## src/rtl/mem_port_arbiter.sv

```systemverilog
// Arbitrates one single-ported synchronous memory between instruction fetch and load/store.
// Optional build macro: MEM_ARB_RR_EN selects round-robin conflict resolution instead of fixed LS priority.
module mem_port_arbiter #(
  parameter int XLEN     = 32,
  parameter int MAX_WAIT = 4,
  parameter int WAIT_W   = 3
) (
  input  logic            clk,
  input  logic            rstn,
  input  logic            i_if_req,
  input  logic [XLEN-1:0] i_if_addr,
  output logic            o_if_gnt,
  output logic            o_if_rvalid,
  output logic [XLEN-1:0] o_if_rdata,
  input  logic            i_ls_req,
  input  logic            i_ls_we,
  input  logic [XLEN-1:0] i_ls_addr,
  input  logic [XLEN-1:0] i_ls_wdata,
  input  logic [1:0]      i_ls_len,
  output logic            o_ls_gnt,
  output logic            o_ls_rvalid,
  output logic [XLEN-1:0] o_ls_rdata,
  output logic            o_mem_en,
  output logic            o_mem_we,
  output logic [XLEN-1:0] o_mem_addr,
  output logic [XLEN-1:0] o_mem_wdata,
  output logic [1:0]      o_mem_len,
  input  logic [XLEN-1:0] i_mem_rdata
);

  logic if_gnt;
  logic ls_gnt;
  logic if_wins;
  logic rsp_if_q, rsp_if_d;
  logic rsp_ls_q, rsp_ls_d;

`ifdef MEM_ARB_RR_EN
  logic last_ls_q, last_ls_d;

  // The requester that did not win the most recent grant takes the next conflict.
  assign if_wins = last_ls_q;

  always_comb begin
    last_ls_d = last_ls_q;
    if (ls_gnt) begin
      last_ls_d = 1'b1;
    end else if (if_gnt) begin
      last_ls_d = 1'b0;
    end
  end

  always_ff @(posedge clk or negedge rstn) begin
    if (!rstn) begin
      last_ls_q <= 1'b0;
    end else begin
      last_ls_q <= last_ls_d;
    end
  end
`else
  logic [WAIT_W-1:0] starve_cnt_q, starve_cnt_d;

  assign if_wins = (starve_cnt_q == WAIT_W'(MAX_WAIT));

  always_comb begin
    starve_cnt_d = '0;
    if (i_if_req && !if_gnt) begin
      if (starve_cnt_q == WAIT_W'(MAX_WAIT)) begin
        starve_cnt_d = starve_cnt_q;
      end else begin
        starve_cnt_d = starve_cnt_q + WAIT_W'(1);
      end
    end
  end

  always_ff @(posedge clk or negedge rstn) begin
    if (!rstn) begin
      starve_cnt_q <= '0;
    end else begin
      starve_cnt_q <= starve_cnt_d;
    end
  end
`endif

  // Grants are gated by rstn so the memory port goes quiet the moment reset asserts.
  always_comb begin
    if_gnt = 1'b0;
    ls_gnt = 1'b0;
    if (rstn) begin
      if (i_if_req && i_ls_req) begin
        if_gnt = if_wins;
        ls_gnt = !if_wins;
      end else begin
        if_gnt = i_if_req;
        ls_gnt = i_ls_req;
      end
    end
  end

  always_comb begin
    o_mem_en    = 1'b0;
    o_mem_we    = 1'b0;
    o_mem_addr  = '0;
    o_mem_wdata = '0;
    o_mem_len   = 2'd0;
    if (if_gnt) begin
      o_mem_en   = 1'b1;
      o_mem_addr = i_if_addr;
      o_mem_len  = 2'd2;
    end else if (ls_gnt) begin
      o_mem_en    = 1'b1;
      o_mem_we    = i_ls_we;
      o_mem_addr  = i_ls_addr;
      o_mem_wdata = i_ls_wdata;
      o_mem_len   = i_ls_len;
    end
  end

  always_comb begin
    rsp_if_d = if_gnt;
    rsp_ls_d = ls_gnt && !i_ls_we;
  end

  always_ff @(posedge clk or negedge rstn) begin
    if (!rstn) begin
      rsp_if_q <= 1'b0;
      rsp_ls_q <= 1'b0;
    end else begin
      rsp_if_q <= rsp_if_d;
      rsp_ls_q <= rsp_ls_d;
    end
  end

  assign o_if_gnt    = if_gnt;
  assign o_ls_gnt    = ls_gnt;
  assign o_if_rvalid = rsp_if_q;
  assign o_ls_rvalid = rsp_ls_q;
  assign o_if_rdata  = rsp_if_q ? i_mem_rdata : '0;
  assign o_ls_rdata  = rsp_ls_q ? i_mem_rdata : '0;

endmodule

```

## config.mk

```make
export PLATFORM = asap7
export DESIGN_NAME = mem_port_arbiter
export DESIGN_NICKNAME = d
export VERILOG_FILES = /design/src/rtl/mem_port_arbiter.sv
export SDC_FILE = /design/constraint.sdc
export NUM_CORES = 1
export LEC_CHECK = 0
export ABC_CLOCK_PERIOD_IN_PS = 420
export BUFFER_PORTS_ARGS = -buffer_cell BUFx2_ASAP7_75t_R
export CAP_MARGIN = 20
export CORE_MARGIN = 2
export CORE_UTILIZATION = 31
export CORNER = WC
export CTS_CLUSTER_SIZE = 20
export DETAILED_ROUTE_END_ITERATION = 12
export PLACE_DENSITY = 0.86
export SLEW_MARGIN = 20
export SYNTH_ARGS = -nofsm -noshare
export SYNTH_HDL_FRONTEND = slang
export SYNTH_SLANG_ARGS = --single-unit
export TNS_END_PERCENT = 50
```

## constraint.sdc

```tcl
# times in ps, capacitances in fF
create_clock -name clk -period 420 [get_ports clk]
set_input_delay 42 -clock clk [delete_from_list [all_inputs] [get_ports clk]]
set_output_delay 42 -clock clk [all_outputs]
set_load 1 [all_outputs]
```

# [Yosys cells after proc, flatten, opt, wreduce, memory -nomap -nowiden]
# Index checks and enable logic that the tools add are counted.
[totals] ff_bits=5 in_bits=135 output_inout_bits=136 elab_cells=30
[op_classes] addsub=1 n_eq_ne=2 muxes=18 reduce_logical=6
[ops] cell="$mux 32" count=6
[ops] cell="$mux 1" count=8
[ops] cell="$mux 3" count=2
[ops] cell="$mux 2" count=2
[ops] cell="$add 3x1->3 const B" count=1
[ops] cell="$eq 3x3->1 const B" count=1
[ops] cell="$logic_and 1x1->1" count=3
[ops] cell="$logic_not 1->1" count=3
[ops] cell="$ne 2x2->1 const B" count=1

# [Longest topological paths before layout]
# Gate-level depths: netlist of run 1.
[depth] depth_word=6 ltp_mapped=5

# [Least setup slack after synthesis of run 1]
# No wires, ideal clock.
[synth_path] path_kind="register to output" start="register starve_cnt_q[0]" end="output o_mem_addr[0]" t_arrival_ps=326.0 slack_ps=52.0 path_stages_with_launch=6 path_buffers=2 cell_sequence="DFFASRHQNx1 -> NAND2x1 -> OA31x2 -> BUFx6f -> AO32x1 -> BUFx3"
[synth_via] elab_chain_len=6 elab_cells_between_ends=8 classes_between="1 x eq/ne; 6 x mux; 1 x reduce/logical"
[synth_rtl] element="start: declaration" line_no="60" rtl="logic [WAIT_W-1:0] starve_cnt_q, starve_cnt_d;"
[synth_rtl] element="start signal: assignment" line_no="79" rtl="starve_cnt_q <= starve_cnt_d;"
[synth_rtl] element="$eq 3x3->1 *" line_no="62" rtl="assign if_wins = (starve_cnt_q == WAIT_W'(MAX_WAIT));"
[synth_rtl] element="$logic_not 1->1" line_no="91" rtl="ls_gnt = !if_wins;"
[synth_rtl] element="$mux 1" line_no="89" rtl="if (i_if_req && i_ls_req) begin"
[synth_rtl] element="$mux 1" line_no="88" rtl="if (rstn) begin"
[synth_rtl] element="$mux 32" line_no="109" rtl="end else if (ls_gnt) begin"
[synth_rtl] element="$mux 32 *" line_no="105" rtl="if (if_gnt) begin"
[synth_rtl] element="end: declaration" line_no="25" rtl="output logic [XLEN-1:0] o_mem_addr,"
# Mark *: on every way between the ends. The rest lies on a longest branch, timed or not.

# [Final worst setup path of run 1]
[layout_path] start="register starve_cnt_q[0]" end="output o_mem_addr[1]"
# The elaborated chain is that of the path after synthesis.

==> summary by stage, run 1 <==
Placement
At the end of routability-driven placement, the weighted congestion stood at 0.5739. The worst setup slack after placement is 40.41 ps. The number of instances in the placed design is 500. The total half-perimeter wirelength after legalization and detailed placement is 1.117 mm. During placement, the flow inserted port buffers numbering 270.

Critical path
The source of the worst register-to-register timing path is starve_cnt_q[2]. STA classifies the critical path endpoint as an output pin. The critical path starts at starve_cnt_q[0].

By startpoint and endpoint, the worst setup path is classified as flop to output pin. The critical path launch point type is a flop. The required time of the critical path is 378 ps. The worst endpoint data arrival time is 367 ps. The maximum fanout along the worst path is 49.

Yosys
After Yosys synthesis, and, or, nand and nor cells account for 42.75% of the synthesized area. The compound-cell area share of the yosys netlist is 23.83%. Synthesis produced 210 cells. After synthesis, the largest family of logic cells by area is simple AND/OR/NAND/NOR gates. Of the total synthesized cell area, the portion taken by XOR and XNOR cells is 0.7488%. The adder-cell share of the synthesized area is 0%.

The mean instance size in the synthesized netlist is 0.1020 um2. Summing the sequential cell areas from Yosys gives 8.850% of the chip area. The area of the mapped netlist is 21.42 um2.

Synthesis instantiated 19 different standard cells from the library. For this run, the number of Yosys warnings is 1. In this run, synthesis produced a sequential element count of 5.

Routing
In the routed design, unresolved DRC markers number 0. After detailed routing, the number of vias per cell comes to 5.929. The first-pass detailed-route iteration total is 2. After the first detailed-routing iteration, the DRC count stood at 82. After detailed routing, the total wire length is 1.245 mm. The via count is 3012.

The per-cell routed wire length is 2.451 um. In this run the remaining antenna-violating nets after routing total 0.

Clock network
The clock reaches the later pin of the worst-skew pair after 51 ps. The worst-case clock buffer depth is 2. The TritonCTS clock tree is done. The number of buffers added by the clock tree synthesis step is 3. The clock drives 5 sinks. The cts-stage hold buffer count is 0.

The clock tree root driver cell is BUFx2. In this run the number of H-tree levels came out at 1. The clock transition at the register clock pins on the worst setup and hold paths after CTS is 18 ps.

Power
For this design the ratio of total power to cell area is 1949 nW/um2. The switching component of the power is 0.02748 mW. The clock power share is 14.9%.

Combinational logic is responsible for 74.6% of the overall power. The static leakage power is 649.8 nW. The cell internal power dissipation is 0.04965 mW. In this run switching power makes up 35.33% of total power. The sequential cell fraction of total power is 10.5%. The maximum VDD drop is 0.5999 mV.

Timing
The tightest slew margin relative to the limit is 53.87%. In the post-route analysis, the smallest setup slack over all paths is 10.64 ps. Setup repair after global routing could not meet its margin everywhere. The fraction of the cycle the final worst path needs is 97.47%. The hold violation count in the final report is 0. The number of slew-limit violations in the final report was 0. For the final database, setup skew stands at 2.623 ps. The time the final worst path needs with I/O delays and setup is 409.4 ps. The hold slack is 23.94 ps. Derived from the worst setup path, the maximum achievable clock frequency is 2.443 GHz.

The final setup violation count is 0. At the pin with the least slew margin, the transition time is 147.6 ps.

Global route
Entering global routing, the biggest net connects 50 pins. The global-route total usage across every layer is 9.187%. The number of global-route vias before repair was 3006. The first-pass GRT wire length is 1.726 mm. The total overflow reported by the global router is 0.

Final layout
The post-route netlist has 87.50% of its cells at a drive strength greater than 1. The filler cell count in the final layout is 405. The finished layout holds 508 standard cells, fillers aside. The library cell used most frequently in the layout, excluding fill and tap cells, is BUFx2. The final layout contains 584 nets. The antenna cell count is 0.

Across the whole layout, storage elements account for 1.895 um2. The growth of design area from synthesis to finish is 86.32%. In the layout the commonest cells are BUFx2 (282), AND2x2 (101), AO32x1 (33).

The multi-input combinational cells in the finished layout cover a total of 14.89 um2.

Floorplanning
The height of the die is 12.31 um. The effective utilization at floorplan is 32.21%. The number of standard-cell rows in the floorplan is 30. The total I/O pin count is 271.

The total area inside the core boundary comes to 66.48 um2. From left edge to right edge, the die measures 12.31 um. The floorplan step defined a die boundary enclosing 151.6 um2.

Flow run
Max-cap violations in this run came to 0.

Worst hold path
The type of the worst min-delay path is input pin to asynchronous set/reset pin.

Outcome
The flow ran to the end, and the final reports show no timing, DRC or antenna violations.
==> sequential cells by signal (all words and copies together) (netlist names) <==
register / count
o_if_rvalid: 1
starve_cnt_q: 3
o_ls_rvalid: 1
==> timing repair <==
action | 4_1_cts | 5_1_grt
resized for setup | 2 | 0
pin swaps | 1 | 5
cloned | 1 | 1
setup endpoints to repair | 37 | 34
setup buffers | 1 | 1
==> per-stage QoR <==
step,instance area (um2),power [mW],utilization (%),TNS [ps]
6_report,39.91,0.07778,60.02,0
5_1_grt,39.91,0.08172,60.02,-41.69
4_1_cts,39.60,0.07778,59.56,0
3_5_place_dp,38.93,0.06526,58.55,0
3_3_place_gp,38.93,0.06441,58.55,0
2_1_floorplan,21.59,0.03928,-,0
==> layout make-up <==
cell class | count | share of cell area, %
clock buffers | 4 | 0.7307
tie cells | 5 | 0.5480
flip-flops and latches | 5 | 4.750
multi-input cells | 147 | 37.30
well taps | 60 | 4.384
repair buffers | 280 | 51.52
inverters | 7 | 0.7673
==> worst paths after layout <==
| check | end | slack (ps) | cells after the start |
|---|---|---|---|
| max reg2reg | starve_cnt_q[2] | 97 | 4 |
| min | o_ls_rvalid | 24 | 2 |
| max in group asynchronous | starve_cnt_q[1] | 373 | 2 |
| min in group clk | o_ls_rvalid | 28 | 3 |
| max | o_mem_addr[1] | 11 | 5 |
| min reg2reg | starve_cnt_q[0] | 142 | 3 |
==> cells in the mapped netlist <==
cell | n | share of area, %
OR3x1 | 1 | 0.41
OA21x2 | 1 | 0.48
BUFx2 | 14 | 4.8
AO32x1 | 33 | 18
OAI21x1 | 1 | 0.54
NAND2x1 | 1 | 0.41
BUFx12f | 1 | 1.2
AND2x4 | 1 | 0.68
BUFx3 | 33 | 13
AOI211x1 | 1 | 0.82
AND2x2 | 101 | 41
BUFx6f | 4 | 2.7
INVx1 | 7 | 1.4
AOI221x1 | 2 | 1.9
AO31x2 | 1 | 1.1
TIEHIx1 | 1 | 0.20
DFFASRHQNx1 | 5 | 8.8
XNOR2x2 | 1 | 0.75
OA31x2 | 1 | 1.0
==> cell families (layout without fill, tap and decap cells) <==
family          after synthesis  after routing
simple gates                104            104
buf+inv                      59            291
compound gates               40             42
flops                         5              5
other cells                   1              5
xor+xnor                      1              1
==> power by group through the flow <==
stage / Combinational, mW / Sequential (mW) / Clock (mW)
after floorplan: 0.0305 / 0.00877 / 0
after global placement: 0.0561 / 0.00835 / 0
after detailed placement: 0.0569 / 0.00839 / 0
after CTS: 0.0580 / 0.00818 / 0.0116
after global routing: 0.0610 / 0.00821 / 0.0125
final: 0.0580 / 0.00819 / 0.0116
==> per-layer routing <==
metal / part of all wire, % / routed length, um / global-route usage (%)
M7: 0 / 0 / 0
M3: 39 / 480 / 16.32
M6: 0 / 0 / 0
M2: 26 / 322 / 14.22
M5: 19 / 235 / 9.383
M4: 17 / 206 / 6.128
==> worst max-delay path, cell delays in order (launching register included) <==
cell and delay (ps):
DFFASRHQNx1 96, NAND2x1 33, OA31x2 48, BUFx10 48, AO32x1 49, BUFx2 33
No activity file was read; power rests on OpenSTA's default activity.
==> inputs of run 2 (changes only) <==
--- a/config.mk
+++ b/config.mk
@@ -13,7 +13,7 @@
 export CORNER = WC
 export CTS_CLUSTER_SIZE = 20
 export DETAILED_ROUTE_END_ITERATION = 12
-export PLACE_DENSITY = 0.86
+export PLACE_DENSITY_LB_ADDON = 0.08
 export SLEW_MARGIN = 20
 export SYNTH_ARGS = -nofsm -noshare
 export SYNTH_HDL_FRONTEND = slang
==> run 2 against run 1 <==
Effect of this change: critical path depth is the same; clock skew is essentially flat; sequential share of layout area is essentially flat; via count grew 0.63%; utilization shrank 0.29 points; sequential power grew 0.7%; final cell count shrank 0.39%; count of clock-buffer cells in the layout is the same; global-route usage grew 0.48 points; first-iteration DRC count grew 39%; largest cell class unchanged.
==> summary by stage, run 2 (synthesis results as in run 1) <==
Timing
The number of slew-limit violations in the final report was 0 (unchanged). The accumulated negative setup slack is 0 ps (unchanged). The tightest slew margin relative to the limit is 54.35% (+0.48 points). The worst setup margin is 11.76 ps (+1.125 ps).

The hold slack is 19.01 ps (-4.932 ps). The final setup violation count came to 0 (unchanged). The setup clock skew after layout is 2.612 ps (-0.01145 ps). The fraction of the cycle the final worst path needs is 97.20% (-0.27 points).

The time the final worst path needs with I/O delays and setup came to 408.2 ps (-1.125 ps). The upper clock frequency limit is 2.450 GHz (+0.28%). Setup repair after global routing could not meet its margin everywhere. The worst-margin pin slew came to 146.1 ps (-1.537 ps). The hold violation count in the final report was 0 (unchanged).

Routing
The first-iteration detailed-routing DRC count is 114 (+39%). The first-pass detailed-route iteration total is 2 (unchanged). The total wire length after detailed routing is 1.288 mm (+3.5%). The via count is 3031 (+0.63%). The via density per instance came to 5.990 (+1.0%).

The per-cell routed wire length is 2.545 um (+3.9%). The post-detailed-route DRC marker count is 0 (unchanged). The post-route antenna net violation count is 0 (unchanged).

Final layout
The final layout net count was 582 (-0.34%). The top cell types in the final layout, fill and taps aside, are BUFx2 (277), AND2x2 (101), AO32x1 (33). The ratio of cells with drive above 1 in the final layout is 87.44% (about the same). Leaving out fill and tap cells, the most frequent cell in the layout is BUFx2. The growth of design area from synthesis to finish is 85.43%. The antenna cell count came to 0 (unchanged). The top register by number of flip-flops is starve_cnt_q. The non-filler instance count after layout is 506 (-0.39%). The area occupied by multi-input gates is 14.42 um2 (-3.1%). The register area was 1.895 um2 (unchanged). The post-route core utilization is 59.74% (-0.29 points). The number of flip-flops under the largest register name is 3 (unchanged). The filler cell count in the final layout was 460 (+14%). The summed area of non-filler cells in the final layout is 39.72 um2 (-0.48%).

Placement
The routability congestion estimate from global placement was 0.5806 (+1.2%). The number of buffers inserted by port buffering is 270 (unchanged). The total half-perimeter wirelength after legalization and detailed placement was 1.166 mm (+4.4%). The worst setup slack after placement is 43.28 ps (+2.869 ps). The cell area reported after detailed placement is 39.16 um2 (+0.60%). The number of instances in the placed design is 501 (+0.20%).

Clock network
The clock transition at the register clock pins on the worst setup and hold paths after CTS was 20 ps (+2 ps). The clock insertion delay at the later pin of the skew report is 53 ps (+2 ps). The TritonCTS clock tree is done. The worst-case clock buffer depth is 2 (unchanged). The cts-stage hold buffer count is 0 (unchanged). The tree is rooted in a BUFx2. The number of buffers added by the clock tree synthesis step is 3 (unchanged).

The clock sink count came to 5 (unchanged). The number of H-tree levels is 1 (unchanged).

Critical path
STA classifies the critical path startpoint as a flop. The critical path in this run is classified as flop to output pin. The required time of the critical path came to 378 ps (about the same). The nature of the critical path endpoint is an output pin. The worst endpoint data arrival time is 366 ps (about the same). The maximum fanout along the worst path was 34 (-31%).

Floorplanning
The height of the die is 12.31 um (unchanged). The total I/O pin count came to 271 (unchanged). The floorplan core area is 66.48 um2 (unchanged). The die outline area is 151.6 um2 (unchanged). The width of the die is 12.31 um (unchanged). The effective utilization at floorplan is 32.21% (unchanged). The number of standard-cell rows in the floorplan came to 30 (unchanged).

Flow run
The total of max-cap violations was 0 (unchanged).

Global route
The first-pass GRT wire length is 1.814 mm (+5.1%). The global-route total usage across every layer is 9.669% (+0.48 points). The maximum number of pins on one net before global-route repair is 36 (-28%). The number of global-route vias before repair is 2851 (-5.2%). The total overflow reported by the global router is 0 (unchanged).

Power
The static leakage power is 657.5 nW (+1.2%). The overall power consumption is 0.07803 mW (+0.32%). The maximum VDD drop was 0.4994 mV (-17%).

The total power density per cell area came to 1965 nW/um2 (+0.80%).

Outcome
The flow ran to the end, and the final reports show no timing, DRC or antenna violations.

Worst hold path
The worst hold path belongs to the class input pin to asynchronous set/reset pin.
-- run 2: path summary, 6_finish.rpt --
check	slack, ps	end	startpoint	cells past startpoint
min in group clk	25	o_ls_rvalid	i_ls_we	3
worst max-delay path	12	o_mem_addr[20]	starve_cnt_q[0]	5
worst min-delay path	19	starve_cnt_q[1]	rstn	2
worst min register to register	132	starve_cnt_q[2]	starve_cnt_q[2]	3
worst max register to register	115	o_if_rvalid	starve_cnt_q[2]	4
max in group asynchronous	377	o_if_rvalid	rstn	2
-- run 2: layout make-up --
class                      instances  area share (%)
sequential                         5           4.772
tap                               60           4.405
inverter                           7          0.7709
timing repair buffer             280           52.46
multi-input combinational        145           36.31
tie                                5          0.5507
clock buffer                       4          0.7342
-- run 2: what timing repair did --
action / CTS / global route
setup buffers: 0 / 1
gates resized for setup: 2 / 5
hold endpoints to repair: 0 / 0
pin swaps: 0 / 1
endpoints found under the setup margin: 39 / 67
-- run 2: power by group --
part	switching, mW	leakage (nW)	total, mW	internal (mW)
Clock	0.00475	3.77	0.0122	0.00741
Sequential	0.000392	9.93	0.00825	0.00785
Combinational	0.0224	644	0.0576	0.0346
Total	0.0275	658	0.0780	0.0499
-- run 2: metal layers --
layer  track usage, %  wire, um  vias up  part of all wire (%)
M7                  0         0        -                     0
M6                  0         0        0                     0
M5              6.848       190        0                    15
M4              7.969       257      160                    20
M3              17.39       496      356                    39
M2              16.00       344     1365                    27
M1                  -         -     1150                     -
-- run 2: critical path, stage by stage (launching register included) --
cell and delay (ps):
DFFASRHQNx1 97, NAND2x1 33, OA31x2 50, BUFx6f 44, AO32x1 49, BUFx2 30
